==> config.mk <==
export PLATFORM = ihp-sg13g2
export DESIGN_NAME = gt_streak_monitor
export DESIGN_NICKNAME = d
export VERILOG_FILES = /design/src/rtl/gt_streak_monitor.sv
export SDC_FILE = /design/constraint.sdc
export NUM_CORES = 1
export LEC_CHECK = 0
export BUFFER_PORTS_ARGS = -buffer_cell sg13g2_buf_2
export CAP_MARGIN = 20
export CORE_AREA = 20 20 95 135
export CTS_CLUSTER_SIZE = 8
export DETAILED_ROUTE_END_ITERATION = 12
export DIE_AREA = 0 0 115 155
export REMOVE_ABC_BUFFERS = 1
export SLEW_MARGIN = 40
export SYNTH_ARGS = -nofsm -noshare
export SYNTH_HDL_FRONTEND = slang
export SYNTH_SLANG_ARGS = --single-unit
==> constraint.sdc <==
create_clock -name clk -period 2.2 [get_ports clk]
set_input_delay 0.22 -clock clk [delete_from_list [all_inputs] [get_ports clk]]
set_output_delay 0.22 -clock clk [all_outputs]
set_load 0.05 [all_outputs]
==> src/rtl/gt_streak_monitor.sv <==
// gt_streak_monitor
//   Consumes results of the 2-bit greater-than comparator under a valid/ready
//   handshake. Over a window of WINDOW accepted samples it counts A>B results
//   and tracks the current and longest run of consecutive A>B. It then emits
//   one summary on an out_valid/out_ready handshake.
//
//   Optional feature: define GT_CHECK_EN to add the gt_err port. The monitor
//   then recomputes in_a > in_b on each accept and sets a sticky mismatch flag.
//   Without the macro, in_a/in_b are unused and gt_err does not exist.
//
// Ports
//   clk            in   rising-edge clock
//   rst            in   synchronous active-high reset
//   in_valid       in   comparator sample present
//   in_ready       out  monitor can accept a sample (0 in REPORT and during rst)
//   in_a, in_b     in   operands as applied to the comparator (W bits)
//   in_gt          in   comparator output F (1 = A>B)
//   out_valid      out  window summary available
//   out_ready      in   downstream takes the summary
//   out_gt_count   out  number of in_gt=1 samples in the window (CW bits)
//   out_max_streak out  longest run of consecutive in_gt=1 (CW bits)
//   streak_hit     out  one-cycle pulse after the accept that makes the run == THRESH
//   gt_err         out  sticky comparator-mismatch flag (GT_CHECK_EN only)
module gt_streak_monitor #(
  parameter int unsigned W      = 2,
  parameter int unsigned WINDOW = 16,
  parameter int unsigned CW     = 5,
  parameter int unsigned THRESH = 3
) (
  input  logic          clk,
  input  logic          rst,
  input  logic          in_valid,
  output logic          in_ready,
  input  logic [W-1:0]  in_a,
  input  logic [W-1:0]  in_b,
  input  logic          in_gt,
  output logic          out_valid,
  input  logic          out_ready,
  output logic [CW-1:0] out_gt_count,
  output logic [CW-1:0] out_max_streak,
  output logic          streak_hit
`ifdef GT_CHECK_EN
  ,
  output logic          gt_err
`endif
);

  typedef enum logic [1:0] {
    S_IDLE   = 2'd0,
    S_ACCUM  = 2'd1,
    S_REPORT = 2'd2
  } state_t;

  localparam logic [CW-1:0] WIN_C = CW'(WINDOW);
  localparam logic [CW-1:0] THR_C = CW'(THRESH);
  localparam logic [CW-1:0] ONE_C = CW'(1);

  state_t        r_state;
  state_t        w_state_nxt;

  logic [CW-1:0] r_sample_cnt;
  logic [CW-1:0] r_gt_cnt;
  logic [CW-1:0] r_streak;
  logic [CW-1:0] r_max_streak;

  logic          r_out_valid;
  logic [CW-1:0] r_out_gt;
  logic [CW-1:0] r_out_max;
  logic          r_hit;

  logic          w_accept;
  logic          w_last;
  logic          w_report_done;
  logic [CW-1:0] w_sample_inc;
  logic [CW-1:0] w_streak_inc;
  logic [CW-1:0] w_gt_nxt;
  logic [CW-1:0] w_streak_nxt;
  logic [CW-1:0] w_max_nxt;

  assign w_sample_inc = r_sample_cnt + ONE_C;
  assign w_streak_inc = r_streak + ONE_C;
  assign w_last       = (w_sample_inc == WIN_C);

  // State register
  always_ff @(posedge clk) begin
    if (rst) begin
      r_state <= S_IDLE;
    end else begin
      r_state <= w_state_nxt;
    end
  end

  // Next state and handshake decode
  always_comb begin
    w_state_nxt   = r_state;
    in_ready      = 1'b0;
    w_accept      = 1'b0;
    w_report_done = 1'b0;
    unique case (r_state)
      S_IDLE, S_ACCUM: begin
        in_ready = !rst;
        w_accept = in_valid && !rst;
        if (w_accept) begin
          w_state_nxt = w_last ? S_REPORT : S_ACCUM;
        end
      end
      S_REPORT: begin
        w_report_done = r_out_valid && out_ready;
        if (w_report_done) begin
          w_state_nxt = S_IDLE;
        end
      end
      default: w_state_nxt = S_IDLE;
    endcase
  end

  // Per-accept counter updates
  always_comb begin
    w_gt_nxt     = r_gt_cnt;
    w_streak_nxt = '0;
    w_max_nxt    = r_max_streak;
    if (in_gt) begin
      w_gt_nxt     = r_gt_cnt + ONE_C;
      w_streak_nxt = w_streak_inc;
      if (w_streak_inc > r_max_streak) begin
        w_max_nxt = w_streak_inc;
      end
    end
  end

  // Window counters, summary registers and streak pulse
  always_ff @(posedge clk) begin
    if (rst) begin
      r_sample_cnt <= '0;
      r_gt_cnt     <= '0;
      r_streak     <= '0;
      r_max_streak <= '0;
      r_out_valid  <= 1'b0;
      r_out_gt     <= '0;
      r_out_max    <= '0;
      r_hit        <= 1'b0;
    end else begin
      // The run only grows past THRESH until broken, so equality fires once per run
      r_hit <= w_accept && in_gt && (w_streak_inc == THR_C);
      if (w_accept) begin
        r_sample_cnt <= w_sample_inc;
        r_gt_cnt     <= w_gt_nxt;
        r_streak     <= w_streak_nxt;
        r_max_streak <= w_max_nxt;
        if (w_last) begin
          r_out_gt    <= w_gt_nxt;
          r_out_max   <= w_max_nxt;
          r_out_valid <= 1'b1;
        end
      end else if (w_report_done) begin
        r_sample_cnt <= '0;
        r_gt_cnt     <= '0;
        r_streak     <= '0;
        r_max_streak <= '0;
        r_out_valid  <= 1'b0;
      end
    end
  end

  assign out_valid      = r_out_valid;
  assign out_gt_count   = r_out_gt;
  assign out_max_streak = r_out_max;
  assign streak_hit     = r_hit;

`ifdef GT_CHECK_EN
  logic r_gt_err;
  logic w_gt_calc;

  assign w_gt_calc = (in_a > in_b);

  // Sticky until reset; in_gt remains authoritative for counting
  always_ff @(posedge clk) begin
    if (rst) begin
      r_gt_err <= 1'b0;
    end else if (w_accept && (w_gt_calc != in_gt)) begin
      r_gt_err <= 1'b1;
    end
  end

  assign gt_err = r_gt_err;
`else
  logic w_unused_operands;
  assign w_unused_operands = ^{in_a, in_b};
`endif

endmodule

==> impl_results.md, run 1 <==
- Yosys top cell area share: 0.4663
- Startpoint types: flop
- Pleak: 271.0 nW
- Sw power: 0.0001961 W
- Worst skew pair latency: 0.22 ns
- Synthesized area: 0.003573 mm2
- GRT overflow: 0
- Diodes inserted: 0
- Reg2Reg Depth: 7
- Min Hold Slack: 0.2295 ns
- CORE AREA: 0.008156 mm2
- DPL Wire Length: 4566 um
- Internal power: 0.001022 W
- Worst Path Required: 2.29 ns
- Post-Syn Area per Cell: 15.67 um2
- Final nets: 296
- Combinational power share: 0.051
- Total Power: 0.001218 W
- Gpl congestion: 0.4723
- Crit-path slowest cell: o21ai_1
- Crit Path Max Fanout: 8
- CP startpoint: r_streak[1]
- # resized after CTS: 0
- # hold bufs at CTS: 0
- Netlist cell types: 33
- Area grow syn2layout: 12.65%
- Synth top cells by count: dfrbpq_1 (34), nor2_1 (32), o21ai_1 (21), nand2_1 (18), a21oi_1 (17)
- Setup_tns: 0 ns
- Post-DRT Antenna Nets: 0
- Area occupied by multi-input gates: 0.001638 mm2
- CP Buf/Inv Count: 1
- Fin area: 0.004024 mm2
- Cells after Synth: 228
- Total GRT Usage: 0.05024
- Utilization after layout: 0.4934
- Status: complete, no violations
- First DRT Iteration DRCs: 69
- Worst Hold Class: in -> reg
- Worst-Margin Slew: 0.4293 ns
- CP peak stage delay: 0.36 ns
- Post-synthesis mux area share: 0.02641
- Crit path top cell by count: o21ai_1
- Slew HR: 0.8288
- Crit Path Class: reg -> reg
- Drt via density: 5.656
- Hold Path End: r_state[0]
- Routed length per instance: 20.42 um
- Placed Area: 0.003861 mm2
- Worst-path clk slew: 0.04 ns
- RSZ-0062 raised after global routing: false
- Xor/xnor share of the synthesized area: 0.04470
- Synth top area cells: dfrbpq_1 (47%), nor2_1 (6.5%), o21ai_1 (5.3%)
- Setup Skew: 0.006051 ns
- Worst R2R End: out_max_streak[0]
- Routed wire length: 5941 um
- Worst-case clock buffer depth: 2
- CTS tree: done
- Clock share of power: 0.253
- Die height: 155 um
- Max-slew violations: 0
- Setup Buffers After CTS: 0
- Initial Utilization: 0.4380
- Max-cap violations: 0
- Critical Path AT: 1.79 ns
- Fraction of layout cells with a size suffix above 1: 0.1168
- Largest delay share family, worst path: compound AO/OA/AOI/OAI gates
- Main combinational cell family by area after synthesis: simple AND/OR/NAND/NOR gates
- Critical Path Sink Type: flop
- Fill count: 494
- Root Driver: buf_4
- Yosys top cell by area: dfrbpq_1
- Final hold violation count: 0
- Proportion of power drawn by flip-flops and latches: 0.696
- Vias in the first global route: 1,601
- Sequential standard cell area: 0.001666 mm2
- Post-synthesis compound-gate area fraction: 0.1660
- PD cells: 302.6 mW/mm2
- Tapcell Cnt: 0
- Row count: 29
- Pins over their fanout limit: 0
- Synth warn: 1
- Min Tclk post-route: 1.700 ns
- Yosys reg bits: 34
- Max VDD drop: 0.001324 V
- CTS Buf Count: 9
- HP Start: in_valid
- Pin count of the biggest net entering global routing: 9
- Post-synthesis simple-gate area fraction: 0.2214
- Final setup fails: 0
- Top_reg_cell synth: dfrbpq_1
- Sequential area share after synthesis: 0.4663
- Initial antenna violation count: 0
- TritonCTS Sinks: 34
- Hold path cells: 3
- Htree depth: 3
- Crit share post-route: 0.7727
- IO Port Bufs: 17
- Via count: 1,646
- R2R Setup Slk: 0.50 ns
- Residual DRC: 0
- CP Cell Sequence: buf_1 -> and3_2 -> xnor2_1 -> o21ai_1 -> o21ai_1 -> mux2_2 -> a21oi_1
- Global-route wire length before repair: 9525 um
- I/O pin count: 22
- Drt first pass iters: 4
- Worst r2r src: r_streak[1]
- CP Depth: 7
- Count leader, synth: dfrbpq_1
- Sw Share: 0.1610
- Die area: 0.01783 mm2
- Fmax: 0.5883 GHz
- Die X: 115 um
-- cell families after synthesis --
kind of cell / Yosys count
AOI/OAI and AO/OA: 58
other: 1
xor gates and xnor gates: 11
and+or+nand+nor: 92
muxes: 5
DFF: 34
buffers and inverters: 27
-- through the flow --
stage / instances / setup slack (ns)
floorplan: 248 / 0.6076
global route: 291 / 0.3370
CTS: 291 / 0.5217
detailed placement: 276 / 0.5324
finish: 291 / 0.5001
global placement: 276 / 0.5468
-- worst max path at each step --
stage | slack, ns | end
after floorplan | 0.61 | out_max_streak[3]
after global placement | 0.55 | out_max_streak[2]
after detailed placement | 0.53 | out_max_streak[2]
after CTS | 0.52 | out_max_streak[2]
after global routing | 0.34 | out_max_streak[2]
final | 0.50 | out_max_streak[0]
-- sequential cells by signal, indices dropped and copies added (netlist names) --
| register | count |
|---|---|
| out_gt_count | 5 |
| r_gt_cnt | 5 |
| out_max_streak | 5 |
| r_sample_cnt | 5 |
| streak_hit | 1 |
| r_state | 2 |
| r_max_streak | 5 |
| r_streak | 5 |
| out_valid | 1 |
-- area by class of cell --
| cell class | instances | area share |
|---|---|---|
| inverter | 14 | 0.01894 |
| clock buffer | 9 | 0.03246 |
| tie | 34 | 0.06132 |
| clock inverter | 6 | 0.008115 |
| sequential | 34 | 0.4139 |
| multi-input combinational | 166 | 0.4071 |
| timing repair buffer | 28 | 0.05816 |
-- layer usage --
metal | track usage | up-vias | routed length [um] | share of wire
Metal1 | - | 887 | - | -
Metal2 | 0.1392 | 717 | 3606 | 0.61
Metal3 | 0.06878 | 37 | 2140 | 0.36
Metal4 | 0 | 5 | 172 | 0.029
Metal5 | 0 | - | 22 | 0.0037
-- power by group through the flow --
stage                     clock network [W]  registers, W   logic, W
after floorplan                           0      0.000857  0.0000394
after global placement                    0      0.000857  0.0000609
after detailed placement                  0      0.000858  0.0000611
after CTS                          0.000316      0.000848  0.0000614
after global routing               0.000347      0.000847  0.0000695
final                              0.000308      0.000848  0.0000621
-- worst register-to-register path: stages (launching register included) --
cell      delay [ns]
dfrbpq_1        0.21
buf_1           0.17
and3_2          0.21
xnor2_1         0.17
o21ai_1         0.10
o21ai_1         0.36
mux2_2          0.27
a21oi_1         0.09
-- placed cells by master (no fill, tap or decap), types with 3 or more instances in the layout --
| cell | instances |
|---|---|
| a221oi_1 | 4 |
| xnor2_1 | 9 |
| buf_2 | 17 |
| nand2b_1 | 7 |
| inv_1 | 20 |
| nand3b_1 | 3 |
| nand2_1 | 18 |
| and2_1 | 3 |
| nor2b_1 | 5 |
| buf_1 | 11 |
| a22oi_1 | 7 |
| nor4_1 | 3 |
| a21o_1 | 9 |
| o21ai_1 | 21 |
| mux2_1 | 3 |
| nor3_1 | 11 |
| tiehi | 34 |
| buf_4 | 9 |
| a21oi_1 | 17 |
| nor2_1 | 32 |
| dfrbpq_1 | 34 |
(Power assumes the default switching activity.)
==> run 2, diff against run 1 <==
==> constraint.sdc (replaced) <==
create_clock -name clk -period 1.5 [get_ports clk]
set_input_delay 0.15 -clock clk [delete_from_list [all_inputs] [get_ports clk]]
set_output_delay 0.15 -clock clk [all_outputs]
set_load 0.05 [all_outputs]
==> impl_results.md, run 2 (synthesis results as in run 1) <==
- Pins over their fanout limit: 0 (unchanged)
- Worst skew pair latency: 0.23 ns (about the same)
- Die X: 115 um (unchanged)
- Final hold violation count: 0 (unchanged)
- Routed length per instance: 19.73 um (-3.4%)
- Worst-case clock buffer depth: 2 (unchanged)
- CTS Buf Count: 9 (unchanged)
- DP Cell Count: 286 (+3.6%)
- Area grow syn2layout: 15.29%
- Drt via density: 5.568 (-1.6%)
- Gpl congestion: 0.4723 (unchanged)
- HP Start: rst
- Post-DRT Antenna Nets: 0 (unchanged)
- Crit share post-route: 0.9288 (+0.1561)
- Worst Hold Class: in -> reg
- IO Port Bufs: 17 (unchanged)
- Status: complete, no violations
- Critical Path Sink Type: flop
- Initial Utilization: 0.4380 (unchanged)
- Worst-path clk slew: 0.04 ns (about the same)
- Routed wire length: 5938 um (about the same)
- CP Buf/Inv Count: 0 (-1)
- Min Tclk post-route: 1.393 ns (-0.3067 ns)
- Most common cell after layout, fill and taps aside: tiehi
- Fmax: 0.7178 GHz (+22%)
- Crit-path slowest cell: o21ai_1
- Fin cells: 301 (+3.4%)
- Tapcell Cnt: 0 (unchanged)
- Root Driver: buf_4
- TritonCTS Sinks: 34 (unchanged)
- Via count: 1,676 (+1.8%)
- I/O pin count: 22 (unchanged)
- Internal power: 0.001503 W (+47%)
- Htree depth: 3 (unchanged)
- Worst-Margin Slew: 0.3272 ns (-0.1022 ns)
- Initial antenna violation count: 0 (unchanged)
- Largest delay share family, worst path: compound AO/OA/AOI/OAI gates
- Residual DRC: 0 (unchanged)
- CP Cell Sequence: and4_2 -> mux2_2 -> o21ai_1 -> o21ai_1 -> mux2_1 -> a21o_1
- Drt first pass iters: 4 (unchanged)
- Die area: 0.01783 mm2 (unchanged)
- Max VDD drop: 0.006366 V (+380%)
- Crit Path Class: reg -> reg
- Startpoint types: flop
- Worst r2r src: r_streak[1]
- DPL Wire Length: 4570 um (about the same)
- Combinational power share: 0.053 (+0.002)
- Setup_tns: 0 ns (unchanged)
- RSZ-0062 raised after global routing: false
- Final setup fails: 0 (unchanged)
- PD cells: 437.0 mW/mm2 (+44%)
- Worst Path Required: 1.61 ns (-0.68 ns)
- First DRT Iteration DRCs: 96 (+39%)
- Clock share of power: 0.256 (+0.003)
- Slew HR: 0.8695 (+0.04076)
- Global-route wire length before repair: 9784 um (+2.7%)
- Fraction of layout cells with a size suffix above 1: 0.1262 (+0.009407)
- Commonest cells after routing, fill and taps aside: tiehi (34), nor2_1 (32), dfrbpq_1 (32), o21ai_1 (21)
- GRT overflow: 0 (unchanged)
- Die height: 155 um (unchanged)
- Critical Path AT: 1.50 ns (-0.29 ns)
- Crit path top cell by count: o21ai_1
- Diodes inserted: 0 (unchanged)
- Sw Share: 0.1650 (+0.003994)
- CTS tree: done
- Vias in the first global route: 1,588 (-0.81%)
- Setup Skew: 0.004361 ns (-0.001690 ns)
- Final nets: 306 (+3.4%)
- Fill count: 510 (+3.2%)
- Total GRT Usage: 0.05153 (+0.001290)
- CP peak stage delay: 0.27 ns (-0.09 ns)
- Pin count of the biggest net entering global routing: 9 (unchanged)
- Max-cap violations: 0 (unchanged)
- Reg2Reg Depth: 6 (-1)
- Total Power: 0.001800 W (+48%)
- R2R Setup Slk: 0.11 ns (-0.39 ns)
- Setup Buffers After CTS: 0 (unchanged)
- Hold Path End: r_sample_cnt[1]
- Worst R2R End: out_max_streak[1]
- Sw power: 0.0002970 W (+51%)
- CORE AREA: 0.008156 mm2 (unchanged)
- Hold path cells: 2 (-1)
- Pleak: 261.6 nW (-3.5%)
- Crit Path Max Fanout: 6 (-2)
- Proportion of power drawn by flip-flops and latches: 0.691 (-0.005)
- Row count: 29 (unchanged)
- Max-slew violations: 0 (unchanged)
[run 2: cell count changes in the layout (fill, tap and decap cells not counted)]
| cell | before | now |
|---|---|---|
| nor4_1 | 3 | 2 |
| buf_1 | 11 | 20 |
| buf_4 | 9 | 10 |
| dfrbpq_2 | 0 | 2 |
| nor4_2 | 0 | 1 |
| dfrbpq_1 | 34 | 32 |
[run 2: per-stage QoR]
step	instance area (um2)	hold slack (ns)	worst slack [ns]	utilization
2_1_floorplan	3627	0.2027	-0.06921	-
3_5_place_dp	3941	0.3043	0.09803	0.4832
3_3_place_gp	3941	0.2953	0.1164	0.4832
6_report	4119	0.1127	0.1068	0.5050
4_1_cts	4104	0.1113	0.08583	0.5032
5_1_grt	4119	0.1064	0.005656	0.5050
[run 2: worst max-delay path by stage]
stage,depth (start not counted),endpoint,startpoint
floorplan,5,out_max_streak[3],r_state[1]
global placement,6,out_max_streak[2],r_streak[0]
detailed placement,6,out_max_streak[2],r_streak[0]
CTS,6,out_max_streak[2],r_streak[0]
global route,6,out_max_streak[2],r_streak[1]
finish,6,out_max_streak[1],r_streak[1]
[run 2: repair_timing]
action                     in CTS  in global routing
setup endpoints to repair       0                  6
gates resized for setup         0                  3
hold buffers                    0                  0
[run 2: power groups by stage]
stage / clock, W / sequential (W) / combinational [W]
global route: 0.000524 / 0.00124 / 0.000108
global placement: 0 / 0.00126 / 0.0000938
finish: 0.000460 / 0.00124 / 0.0000962
CTS: 0.000476 / 0.00124 / 0.0000947
floorplan: 0 / 0.00126 / 0.0000578
detailed placement: 0 / 0.00126 / 0.0000941
[run 2: area by class of cell]
class	instances	area [um2]	share of cell area
sequential	34	1669	0.4053
multi-input combinational	166	1649	0.4004
timing repair buffer	38	313.9	0.07621
tie	34	246.8	0.05991
clock buffer	9	130.6	0.03172
inverter	14	76.20	0.01850
clock inverter	6	32.66	0.007930
[run 2: routing by layer]
layer	routed length, um	up-vias	GRT usage
Metal3	2154	39	0.06857
Metal5	0	-	0
Metal4	288	0	0
Metal2	3494	727	0.1453
Metal1	-	910	-
==> run 3, diff against run 2 <==
--- a/config.mk
+++ b/config.mk
@@ -7,10 +7,10 @@
 export LEC_CHECK = 0
 export BUFFER_PORTS_ARGS = -buffer_cell sg13g2_buf_2
 export CAP_MARGIN = 20
-export CORE_AREA = 20 20 95 135
+export CORE_AREA = 24 24 99 139
 export CTS_CLUSTER_SIZE = 8
 export DETAILED_ROUTE_END_ITERATION = 12
-export DIE_AREA = 0 0 115 155
+export DIE_AREA = 0 0 123 163
 export REMOVE_ABC_BUFFERS = 1
 export SLEW_MARGIN = 40
 export SYNTH_ARGS = -nofsm -noshare
==> impl_results.md, run 3 (synthesis results as in run 1) <==
- Routed length per instance: 20.13 um (+2.0%)
- Gpl congestion: 0.4784 (+1.3%)
- CORE AREA: 0.008208 mm2 (+0.65%)
- # resized after CTS: 0 (unchanged)
- First DRT Iteration DRCs: 88 (-8.3%)
- Internal power: 0.001501 W (-0.14%)
- Via count: 1,653 (-1.4%)
- Commonest cells after routing, fill and taps aside: dfrbpq_1 (34), tiehi (34), nor2_1 (32), buf_1 (22), o21ai_1 (21)
- Max-slew violations: 0 (unchanged)
- Die area: 0.02005 mm2 (+12%)
- Worst R2R End: out_max_streak[2]
- Drt first pass iters: 4 (unchanged)
- Max VDD drop: 0.003532 V (-45%)
- Total GRT Usage: 0.04535 (-0.006180)
- Crit Path Max Fanout: 8 (+2)
- DP Cell Count: 287 (+0.35%)
- Final nets: 308 (+0.65%)
- Sequential standard cell area: 0.001666 mm2 (-0.22%)
- Crit path top cell by count: o21ai_1
- Final hold violation count: 0 (unchanged)
- Status: complete, no violations
- Startpoint types: flop
- Area occupied by multi-input gates: 0.001638 mm2 (-0.66%)
- Worst-path clk slew: 0.04 ns (about the same)
- Sw Share: 0.1653 (+0.0003259)
- CP Buf/Inv Count: 0 (unchanged)
- Critical Path AT: 1.51 ns (about the same)
- GRT overflow: 0 (unchanged)
- HP Start: rst
- Fmax: 0.7229 GHz (+0.72%)
- Crit-path slowest cell: dfrbpq_1
- Tapcell Cnt: 0 (unchanged)
- Min Tclk post-route: 1.383 ns (-0.009917 ns)
- Worst-Margin Slew: 0.2940 ns (-0.03317 ns)
- Worst skew pair latency: 0.23 ns (about the same)
- CTS tree: done
- Setup Skew: 0.003948 ns (-0.0004131 ns)
- Proportion of power drawn by flip-flops and latches: 0.691 (about the same)
- Die X: 123 um (+7.0%)
- Clock share of power: 0.256 (about the same)
- Vias in the first global route: 1,631 (+2.7%)
- DPL Wire Length: 4675 um (+2.3%)
- Post-DRT Antenna Nets: 0 (unchanged)
- Initial Utilization: 0.4352 (-0.002808)
- Max-cap violations: 0 (unchanged)
- Critical Path Sink Type: flop
- Total Power: 0.001798 W (about the same)
- Residual DRC: 0 (unchanged)
- Routed wire length: 6098 um (+2.7%)
- CTS Buf Count: 9 (unchanged)
- Fraction of layout cells with a size suffix above 1: 0.1155 (-0.01073)
- Pleak: 266.4 nW (+1.9%)
- Worst-case clock buffer depth: 2 (unchanged)
- Global-route wire length before repair: 10,010 um (+2.3%)
- CP peak stage delay: 0.26 ns (about the same)
- Largest delay share family, worst path: compound AO/OA/AOI/OAI gates
- Worst r2r src: r_streak[0]
- CP Cell Sequence: and4_2 -> mux2_2 -> o21ai_1 -> o21ai_1 -> mux2_1 -> a21o_1
- Pin count of the biggest net entering global routing: 9 (unchanged)
- R2R Setup Slk: 0.12 ns (about the same)
- I/O pin count: 22 (unchanged)
- TritonCTS Sinks: 34 (unchanged)
- Combinational power share: 0.053 (about the same)
- Root Driver: buf_4
- Hold Path End: r_sample_cnt[3]
- Crit Path Class: reg -> reg
- Reg2Reg Depth: 6 (unchanged)
- Pins over their fanout limit: 0 (unchanged)
- Crit share post-route: 0.9222 (-0.006611)
- Final setup fails: 0 (unchanged)
- Htree depth: 3 (unchanged)
- Fin cells: 303 (+0.66%)
- Initial antenna violation count: 0 (unchanged)
- Drt via density: 5.455 (-2.0%)
- Fill count: 506 (-0.78%)
- Diodes inserted: 0 (unchanged)
- Row count: 29 (unchanged)
- RSZ-0062 raised after global routing: false
- Area grow syn2layout: 15.13%
- PD cells: 437.2 mW/mm2 (about the same)
- Die height: 163 um (+5.2%)
- Hold path cells: 2 (unchanged)
- Sw power: 0.0002973 W (about the same)
- IO Port Bufs: 17 (unchanged)
- Slew HR: 0.8828 (+0.01323)
- Worst Path Required: 1.62 ns (about the same)
- Worst Hold Class: in -> reg
## run 3: timing repair
item,CTS,global route
setup buffers,0,1
setup endpoints to repair,0,5
hold buffers,0,0
## run 3: worst reg2reg max path: stages, from the launching register on
cell	delay [ns]
dfrbpq_1	0.26
and4_2	0.24
mux2_2	0.14
o21ai_1	0.05
o21ai_1	0.24
mux2_1	0.23
a21o_1	0.12
## run 3: power groups by stage
| stage | Clock, W | Combinational (W) | Sequential, W |
|---|---|---|---|
| final | 0.000460 | 0.0000944 | 0.00124 |
| after global routing | 0.000512 | 0.000107 | 0.00124 |
| after CTS | 0.000475 | 0.0000928 | 0.00124 |
| after detailed placement | 0 | 0.0000924 | 0.00126 |
| after global placement | 0 | 0.0000924 | 0.00126 |
| after floorplan | 0 | 0.0000578 | 0.00126 |
## run 3: cell type report
cell class / instances / share of cell area
Inverter: 14 / 0.01853
Clock buffer: 9 / 0.03176
Sequential cell: 34 / 0.4049
Timing Repair Buffer: 40 / 0.07852
Multi-Input combinational cell: 166 / 0.3983
Tie cell: 34 / 0.05999
Clock inverter: 6 / 0.007940
## run 3: routing by layer
metal,share of wire,track usage,up-vias,wire length [um]
Metal3,0.36,0.05633,25,2213
Metal1,-,-,915,-
Metal2,0.62,0.1359,713,3759
Metal4,0.021,0,0,126
Metal5,0,0,-,0
## run 3: worst max path at each step
stage	startpoint	end	cells after the start
after detailed placement	r_streak[0]	out_max_streak[2]	6
after CTS	r_streak[0]	out_max_streak[2]	6
final	r_streak[0]	out_max_streak[2]	6
after floorplan	r_state[1]	out_max_streak[3]	5
after global routing	r_streak[0]	r_max_streak[1]	7
after global placement	r_streak[0]	out_max_streak[2]	6
## run 3: through the flow
| stage | cell area (um2) | hold slack, ns | worst slack, ns | TNS, ns | utilization |
|---|---|---|---|---|---|
| 2_1_floorplan | 3627 | 0.2027 | -0.06921 | -0.1077 | - |
| 3_3_place_gp | 3943 | 0.2941 | 0.09092 | 0 | 0.4803 |
| 3_5_place_dp | 3943 | 0.2934 | 0.07879 | 0 | 0.4803 |
| 4_1_cts | 4106 | 0.1019 | 0.06923 | 0 | 0.5002 |
| 5_1_grt | 4113 | 0.1010 | 0.01603 | 0 | 0.5011 |
| 6_report | 4113 | 0.1042 | 0.1167 | 0 | 0.5011 |
